**src/rtl/fifo_rd_drain.sv**
```systemverilog
// fifo_rd_drain
// Read-side drain engine for syn_fifo. It pops words through the FIFO read
// port, absorbs the one-cycle FIFO read latency, and presents the words as a
// valid/ready stream through a 2-entry skid buffer. It also marks fixed-length
// bursts with out_last and counts the words handed off.
//
// Ports:
//   clk         system clock, rising edge (same clock as the FIFO)
//   rst         asynchronous reset, active-low
//   enable      1 = issue FIFO reads; 0 = only drain words already fetched
//   fifo_empty  FIFO empty flag
//   fifo_data   FIFO data_out, valid the cycle after a read is issued
//   fifo_rd_cs  FIFO read chip select (equal to fifo_rd_en)
//   fifo_rd_en  FIFO read enable, one word popped per cycle high
//   out_data    stream data (skid entry 0)
//   out_valid   stream word valid
//   out_ready   downstream accepts the word
//   out_last    current word is beat BURST_LEN-1 of its burst
//   word_count  words handed off since reset, wraps
module fifo_rd_drain #(
  parameter int unsigned DATA_WIDTH = 8,
  parameter int unsigned BURST_LEN  = 4,
  parameter int unsigned CNT_WIDTH  = 16
) (
  input  logic                  clk,
  input  logic                  rst,
  input  logic                  enable,
  input  logic                  fifo_empty,
  input  logic [DATA_WIDTH-1:0] fifo_data,
  output logic                  fifo_rd_cs,
  output logic                  fifo_rd_en,
  output logic [DATA_WIDTH-1:0] out_data,
  output logic                  out_valid,
  input  logic                  out_ready,
  output logic                  out_last,
  output logic [CNT_WIDTH-1:0]  word_count
);

  localparam logic [15:0] LAST_BEAT = 16'(BURST_LEN - 1);

  logic                  inflight;
  logic [1:0]            occ;
  logic [1:0]            occ_n;
  logic [DATA_WIDTH-1:0] buf0;
  logic [DATA_WIDTH-1:0] buf1;
  logic [DATA_WIDTH-1:0] buf0_n;
  logic [DATA_WIDTH-1:0] buf1_n;
  logic [15:0]           beat;
  logic                  pop;
  logic [1:0]            slot;
  logic [2:0]            pend;

  assign out_valid  = (occ != 2'd0);
  assign out_data   = buf0;
  assign out_last   = out_valid & (beat == LAST_BEAT);
  assign fifo_rd_cs = fifo_rd_en;

  always_comb begin
    pop    = out_valid & out_ready;
    // Occupancy after this edge if no new read is issued; a read is allowed
    // only while that leaves room for the word it will return.
    pend   = {1'b0, occ} + {2'b00, inflight} - {2'b00, pop};
    // Gated by rst so the read port stays quiet while reset is held.
    fifo_rd_en = rst & enable & ~fifo_empty & (pend < 3'd2);
    slot   = occ - {1'b0, pop};
    occ_n  = pend[1:0];
    buf0_n = buf0;
    buf1_n = buf1;
    if (pop) begin
      buf0_n = buf1;
    end
    // Capture lands behind whatever survives the pop, preserving FIFO order.
    if (inflight) begin
      if (slot == 2'd0) begin
        buf0_n = fifo_data;
      end else begin
        buf1_n = fifo_data;
      end
    end
  end

  always_ff @(posedge clk or negedge rst) begin
    if (!rst) begin
      inflight   <= 1'b0;
      occ        <= '0;
      buf0       <= '0;
      buf1       <= '0;
      beat       <= '0;
      word_count <= '0;
    end else begin
      inflight <= fifo_rd_en;
      occ      <= occ_n;
      buf0     <= buf0_n;
      buf1     <= buf1_n;
      if (pop) begin
        beat       <= (beat == LAST_BEAT) ? '0 : beat + 16'd1;
        word_count <= word_count + CNT_WIDTH'(1);
      end
    end
  end

endmodule

```
**config.mk**
```make
export PLATFORM = asap7
export DESIGN_NAME = fifo_rd_drain
export DESIGN_NICKNAME = d
export VERILOG_FILES = /design/src/rtl/fifo_rd_drain.sv
export SDC_FILE = /design/constraint.sdc
export NUM_CORES = 1
export LEC_CHECK = 0
export ABC_AREA = 1
export ABC_CLOCK_PERIOD_IN_PS = 430
export BUFFER_PORTS_ARGS = -buffer_cell BUFx2_ASAP7_75t_R
export CAP_MARGIN = 10
export CORE_MARGIN = 1
export CORE_UTILIZATION = 45
export CORNER = WC
export CTS_BUF_LIST = BUFx16f_ASAP7_75t_R
export DETAILED_ROUTE_END_ITERATION = 12
export GPL_TIMING_DRIVEN = 0
export PLACE_DENSITY = 0.66
export SLEW_MARGIN = 20
export SYNTH_ARGS = -nofsm -noshare
export SYNTH_HDL_FRONTEND = slang
export SYNTH_SLANG_ARGS = --single-unit
```
**constraint.sdc**
```tcl
# times in ps, capacitances in fF
create_clock -name clk -period 430 [get_ports clk]
set_clock_uncertainty 5 [all_clocks]
set_input_delay 21.5 -clock clk [delete_from_list [all_inputs] [get_ports clk]]
set_output_delay 21.5 -clock clk [all_outputs]
set_load 1 [all_outputs]
```
; Word level (Yosys, flattened, before mapping)
; Index checks and enable logic that the tools add are counted.
[word_totals]
out_inout_bits = 28
in_bits = 13
wordCells = 27
reg_bits = 51
[classes]
n_eq_ne = 1
n_bitwise = 7
reduce_logical = 3
magnitude_cmp = 1
n_addsub = 5
n_mux = 4
[op_table]
columns = cell, n
row1 = adder 16 x 1 -> 16 bit (second input constant), 2
row2 = 2-to-1 mux 8 bit, 3
row3 = equality test 16 x 2 -> 1 bit (second input constant), 1
row4 = 2-to-1 mux 16 bit, 1
row5 = AND 1 bit, 5
row6 = adder 2 x 1 -> 3 bit, 1
row7 = < comparator 3 x 2 -> 1 bit (second input constant), 1
row8 = subtractor 3 x 1 -> 3 bit, 1
row9 = logical NOT 2 bit, 1
row10 = inverter 1 bit, 2
row11 = AND reduction 2 bit, 1
row12 = nonzero test 2 bit, 1
row13 = subtractor 2 x 1 -> 2 bit, 1

; Logic depth before layout (Yosys ltp)
; Gate-level depths: netlist of run 1.
[logic_depth]
ltp_word = 6
depth_mapped = 8

; Least setup slack after synthesis of run 1
; No wires, ideal clock.
[synth_path]
path_type = reg-to-output
from = reg occ[0]
to = out fifo_rd_en
t_required_ps = 403.5
path_slack_ps = 37.1
arrival_time_ps = 366.4
path_stages_with_launch = 8
n_path_buf = 2
path_cell_list = DFFASRHQNx1 > INVx2 > OAI21x1 > BUFx6f > XOR2x2 > NAND2x1 > AND3x1 > BUFx2
[synth_via]
elab_chain_len = 5
[synth_rtl]
columns = element, line_no
row1 = start: declaration, 42  ; logic [1:0] occ;
row2 = start signal: assignment, 92  ; occ <= occ_n;
row3 = "parallel branches: the longest is 2 deep, another holds adder 2 x 1 -> 3 bit", -
row4 = subtractor 3 x 1 -> 3 bit (*), 62  ; pend = {1'b0, occ} + {2'b00, inflight} - {2'b00, pop};
row5 = < comparator 3 x 2 -> 1 bit (*), 64  ; fifo_rd_en = rst & enable & ~fifo_empty & (pend < 3'd2);
row6 = AND 1 bit (*), 64
row7 = end: declaration, 31  ; output logic fifo_rd_en,
; Mark *: on every way between the ends.

; Worst setup path in the final report of run 1
[layout_path]
from = reg occ[0]
to = reg buf0[6] (netlist: out_data[6])
[layout_via]
elab_chain_len = 6
[layout_rtl]
columns = element, line_no
row1 = nonzero test 2 bit, 53  ; assign out_valid = (occ != 2'd0);
row2 = AND 1 bit, 59  ; pop = out_valid & out_ready;
row3 = subtractor 2 x 1 -> 2 bit, 65  ; slot = occ - {1'b0, pop};
row4 = logical NOT 2 bit, 74  ; if (slot == 2'd0) begin
row5 = 2-to-1 mux 8 bit, 74
row6 = 2-to-1 mux 8 bit (*), 73  ; if (inflight) begin
row7 = end signal: assignment, 93  ; buf0 <= buf0_n;
row8 = end: declaration, 44  ; logic [DATA_WIDTH-1:0] buf0;
; Every way passes the cells marked *; elsewhere a longest branch is shown, timed or not.
; A chain may end at the register's enable or synchronous reset.

==> flow_summary.yaml, run 1 <==
worst_hold_path:
  hold_class: "primary input to asynchronous set/reset pin"
worst_setup_path:
  required_ps: 448
  crit_fanout: 10
  critical_path.startpoint_type: "flip-flop"
  reg2reg_to: "out_data[6]"
  crit_path_end_kind: "flip-flop"
  rr_worst_depth: 8
  timing.critical_path.slowest_stage_cell: "DFFASRHQNx1"
  slowest_delay_ps: 98
  crit_arrival_ps: 426
  crit_buf_inv: 4
  reg2reg_from: "occ[0]"
  path_delay_family: "buffers and inverters"
  reg2reg_slack_ps: 23
  criticalPathCategory: "flip-flop to flip-flop"
  path_cells: "INVx2, BUFx2, AO21x1, BUFx6f, NOR2x2, BUFx3, OR3x1, NAND2x1"
cts:
  clkTransAtPathRegs_ps: 18
  cts.sinks: 51
  cts_buffer_depth: 2
  cts-root-buf: "BUFx16f"
  cts_buffers: 5
  clock_latency_ps: 57
  cts_tree: "built"
  htree_levels: 2
synthesis:
  async_flop_share: 1.000
  yosysTopAreaCell: "DFFASRHQNx1"
  synth_ff_type: "DFFASRHQNx1"
  postSynthCellCount: 300
  synthTopCellsByArea: "DFFASRHQNx1 46%, NAND2x1 9.7%, XOR2x2 7.2%, NOR2x1 5.8%, INVx1 5.2%"
  ys_seq_area_frac: 0.4566
  synth_warnings: 1
  syn_area_um2: 42.34
  ys_top_cells_by_count: "51 x DFFASRHQNx1, 50 x INVx1, 47 x NAND2x1, 28 x NOR2x1, 19 x XOR2x2"
  synth_top_area_frac: 0.4566
  synth.distinct_cells: 26
  synth.avg_cell_area_um2: 0.1411
  ys_ff_latch: 51
  synth.most_common_cell: "DFFASRHQNx1"
status:
  status: "finished, final reports clean"
global_route:
  grt_use_total: 0.06609
  grt_pass1_vias: 2652
  grt_max_degree: 23
  grt_overflow: 0
  grt_pass1_wl_mm: 1.185
placement:
  io_buffer_count: 40
  place_inst: 462
  gp_congestion: 0.5292
  post-place-ws_ps: -4.208
  dp_hpwl_um: 535.9
  place_area_um2: 49.99
route:
  drt_iter0_drc: 50
  top_layer_used: "M5"
  firstDrtPassIters: 3
  via_per_inst: 5.707
  ant_nets: 0
  wl_per_cell_um: 1.467
  route.detailed.drc: 0
  wl_um: 701
  wl_m2_um: 270
  dr_total_vias: 2728
  dr_wl_m3_um: 353
  wl_m4_um: 54
die:
  die-area_um2: 136.9
  die_x_um: 11.70
  ioPinCount: 41
  core_um2: 91.34
  initial_utilization: 0.4635
  row_count: 35
  die-height_um: 11.70
layout:
  drive_gt1_frac: 0.2819
  instances_no_fill: 478
  final_area_um2: 52.33
  area_growth_pct: 23.59
  antennaDiodeCount: 0
  fillers: 483
  final_nets: 420
power:
  power_density_mw_per_mm2: 9320
  peakVddDrop_mv: 2.719
  total_power_uw: 487.7
  p_leak_uw: 0.5170
sta:
  fin_tns_setup_ps: 0
  fmax_mhz: 2456
  rsz0062_at_grt: "false"
  timing.final.ws_setup_ps: 22.84
  maxSlewHeadroom: 0.6001
  maxSlewViolCount: 0
  post-route-min-period_ps: 407.2
  min_period_over_period: 0.9469
  finalHoldViolations: 0
  setup_viol: 0
  worst_slew_pin_slew_ps: 128.0
flow_run:
  maxCapViolations: 0
tightest hold or removal path, cell delays in order:
cell and delay, ps:
BUFx2 19, BUFx3 27, BUFx12f 31
sequential cells by signal, summed over array words and instances (netlist names):
signal	cells
beat	16
buf1	8
inflight	1
occ	2
out_data	8
word_count	16
power by group:
part	switching (uW)	internal, uW	leakage, uW
registers	29.6	153	0.122
logic	101	97.6	0.357
clock network	41.3	64.6	0.0378
how the worst max path moves through the flow:
stage                start          end  cells after the start
global placement    occ[0]   fifo_rd_en                      8
detailed placement  occ[0]   fifo_rd_en                      8
global route        occ[1]   fifo_rd_en                      7
finish              occ[0]  out_data[6]                      8
CTS                 occ[0]   fifo_rd_en                      8
floorplan           occ[0]   fifo_rd_en                      7
layout by cell type, fill, tap and decap left out:
cell         Yosys  final
XOR2x2          19     19
AND2x2          11     11
AO21x1          12     12
BUFx12f          0      1
INVx3            0      2
AND3x2           0      1
BUFx2            3     51
BUFx4f           1      1
BUFx6f           2      1
AOI22x1          1      1
OA21x2           9      9
INVx1           50     50
AND3x1          14     13
NOR3x2           1      1
INVx2            2      3
NOR3x1           2      2
DFFASRHQNx1     51     51
NOR2x2           1      1
NAND2x2          2      2
OAI21x1          4      4
BUFx3            3      4
BUFx16f          0      5
AOI21x1         14     14
TIEHIx1          1     51
NAND3x1          8      8
NOR2x1          28     28
XNOR2x2          2      2
AND4x1           4      4
BUFx12           0      1
NAND2x1         47     47
OR3x1            8      8
cells by family (layout without fill, tap and decap cells):
logic type | Yosys count | after routing | share of synthesized area
other | 1 | 51 | 0.001033
XOR/XNOR | 21 | 21 | 0.07955
buffers and inverters | 61 | 119 | 0.07541
flip-flops | 51 | 51 | 0.4566
AND/OR/NAND/NOR | 126 | 126 | 0.2879
AO/OA/AOI/OAI | 40 | 40 | 0.09952
metrics by stage:
stage,util,hold WS (ps)
after CTS,0.5737,2.634
after floorplan,-,-11.75
final,0.5729,2.458
after global routing,0.5729,2.884
after global placement,0.5417,65.04
after detailed placement,0.5473,23.83
timing repair:
action / in CTS / in global routing
endpoints found under the setup margin: 2 / 1
hold buffers: 2 / 0
setup buffers: 6 / 1
pin swaps: 1 / 2
resized for setup: 2 / 0
endpoints found under the hold margin: 12 / 0
metal layers:
| layer | global-route usage | up-vias |
|---|---|---|
| M3 | 0.1363 | 113 |
| M1 | - | 1081 |
| M7 | 0 | - |
| M5 | 0.02130 | 0 |
| M6 | 0 | 0 |
| M4 | 0.02087 | 24 |
| M2 | 0.1446 | 1510 |
area by class of cell:
cell class	count	area, um2	share of cell area
buffer	8	0.7436	0.01421
clock buffer	5	1.604	0.03065
clock inverter	3	0.1895	0.003622
inverter	52	2.318	0.04430
multi-input combinational	187	19.79	0.3781
sequential	51	19.33	0.3695
tap	70	2.041	0.03901
tie	51	2.231	0.04263
timing repair buffer	51	4.082	0.07802
No activity file was read; power rests on OpenSTA's default activity.
==> run 2, diff against run 1 <==
CORE_MARGIN = default   (was 1)
CTS_BUF_LIST = default   (was BUFx16f_ASAP7_75t_R)
==> flow_summary.yaml, run 2 (same netlist as run 1, synthesis figures left out) <==
layout:
  drive_gt1_frac: 0.3409
  antennaDiodeCount: 0
  largestRegisters: "beat (16), word_count (16)"
  final_nets: 452
  final_common_cell: "BUFx2"
  area_growth_pct: 26.93
  final_cell_mix: "85 x BUFx2, 51 x DFFASRHQNx1, 51 x TIEHIx1"
die:
  core_um2: 91.34
  ioPinCount: 41
  die-area_um2: 136.9
  row_count: 35
  die-height_um: 11.70
  initial_utilization: 0.4635
  die_x_um: 11.70
cts:
  htree_levels: 2
  cts-root-buf: "BUFx2"
  cts.sinks: 51
  cts_buffer_depth: 2
  cts_tree: "built"
  cts_buffers: 5
  clkTransAtPathRegs_ps: 71
  clock_latency_ps: 87
sta:
  maxSlewHeadroom: 0.5993
  min_period_over_period: 1.077
  fmax_mhz: 2160
  finalHoldViolations: 0
  fin_tns_setup_ps: -63.09
  maxSlewViolCount: 0
  worst_slew_pin_slew_ps: 128.2
  setup_viol: 5
  rsz0062_at_grt: "true"
  timing.final.ws_setup_ps: -32.92
  post-route-min-period_ps: 462.9
flow_run:
  maxCapViolations: 0
route:
  drt_iter0_drc: 48
  wl_um: 728
  firstDrtPassIters: 3
  via_per_inst: 5.678
  wl_per_cell_um: 1.427
  ant_nets: 0
  dr_total_vias: 2896
  route.detailed.drc: 0
worst_hold_path:
  worstHoldStart: "out_ready"
  holdPathEnd: "beat[12]"
  hold_depth: 5
  hold_class: "primary input to flip-flop"
placement:
  dp_hpwl_um: 535.9
  gp_congestion: 0.5292
  post-place-ws_ps: -4.208
  io_buffer_count: 40
worst_setup_path:
  rr_worst_depth: 9
  critical_path.startpoint_type: "flip-flop"
  reg2reg_from: "occ[1]"
  criticalPathCategory: "flip-flop to primary output"
  required_ps: 404
  reg2reg_slack_ps: -8
  crit_path_end_kind: "primary output"
  crit_arrival_ps: 436
  reg2reg_to: "out_data[6]"
  crit_fanout: 3
global_route:
  grt_max_degree: 23
  grt_overflow: 0
  grt_use_total: 0.06801
  grt_pass1_wl_mm: 1.227
  grt_pass1_vias: 2787
power:
  peakVddDrop_mv: 2.827
  p_leak_uw: 0.5343
  total_power_uw: 442.3
  power_density_mw_per_mm2: 8230
status:
  violations: "negative setup slack"
  status: "finished with violations"
run 2: cell types whose count changed in the layout (fill, tap and decap cells not counted):
cell and change:
AND3x1 -1, AND3x2 +1, BUFx16f -5, BUFx2 +34
BUFx3 +2, BUFx4f -1, BUFx6f +3, INVx1 -1
INVx2 -1, INVx3 +1, NOR2x1 -1, NOR2x2 +1
run 2: layer usage:
metal	routed length, um	global-route usage	share of wire	up-vias
M7	0	0	0	-
M4	59	0.02263	0.081	25
M2	272	0.1463	0.37	1596
M3	373	0.1435	0.51	130
M6	0	0	0	0
M1	-	-	-	1145
M5	22	0.01917	0.030	0
run 2: worst max-delay path by stage:
| stage | start | end | slack [ps] | cells after the start |
|---|---|---|---|---|
| after floorplan | occ[0] | fifo_rd_en | 37 | 7 |
| after global placement | occ[0] | fifo_rd_en | -1 | 8 |
| after CTS | occ[0] | fifo_rd_en | -34 | 8 |
| final | occ[0] | fifo_rd_en | -33 | 8 |
| after detailed placement | occ[0] | fifo_rd_en | -4 | 8 |
| after global routing | occ[1] | fifo_rd_en | -53 | 8 |
run 2: final cells by class:
cell class | count | area, um2
tie | 51 | 2.231
timing repair buffer | 82 | 6.430
inverter | 52 | 2.333
multi-input combinational | 187 | 19.86
fill | 477 | 37.60
clock inverter | 2 | 0.1458
sequential | 51 | 19.33
tap | 70 | 2.041
buffer | 9 | 0.9331
clock buffer | 6 | 0.4374
run 2: worst max-delay path, cell delays in order, from the launching register on:
cell and delay, ps:
DFFASRHQNx1 114, INVx2 22, OAI21x1 21, BUFx6f 29
XOR2x2 42, NAND2x1 21, AND3x2 50, BUFx3 29
BUFx6f 21
run 2: repair_timing:
| item | in CTS | in global routing |
|---|---|---|
| hold buffers | 24 | 0 |
| setup endpoints to repair | 3 | 3 |
| resized for setup | 5 | 5 |
| setup buffers | 11 | 5 |
| hold endpoints to repair | 51 | 0 |
| pin swaps | 3 | 9 |
run 2: report_power, final:
part | switching [uW] | internal, uW
combinational | 105 | 108
sequential | 29.2 | 152
clock | 35.2 | 12.9
total | 169 | 272
run 2: through the flow:
stage / area, um2 / hold slack [ps] / utilization / cells
2_1_floorplan: 44.53 / -11.75 / - / 350
3_3_place_gp: 49.48 / 65.04 / 0.5417 / 460
3_5_place_dp: 49.99 / 23.83 / 0.5473 / 462
4_1_cts: 53.25 / 0.7954 / 0.5829 / 505
5_1_grt: 53.74 / 0.2643 / 0.5883 / 510
6_report: 53.74 / 5.076 / 0.5883 / 510
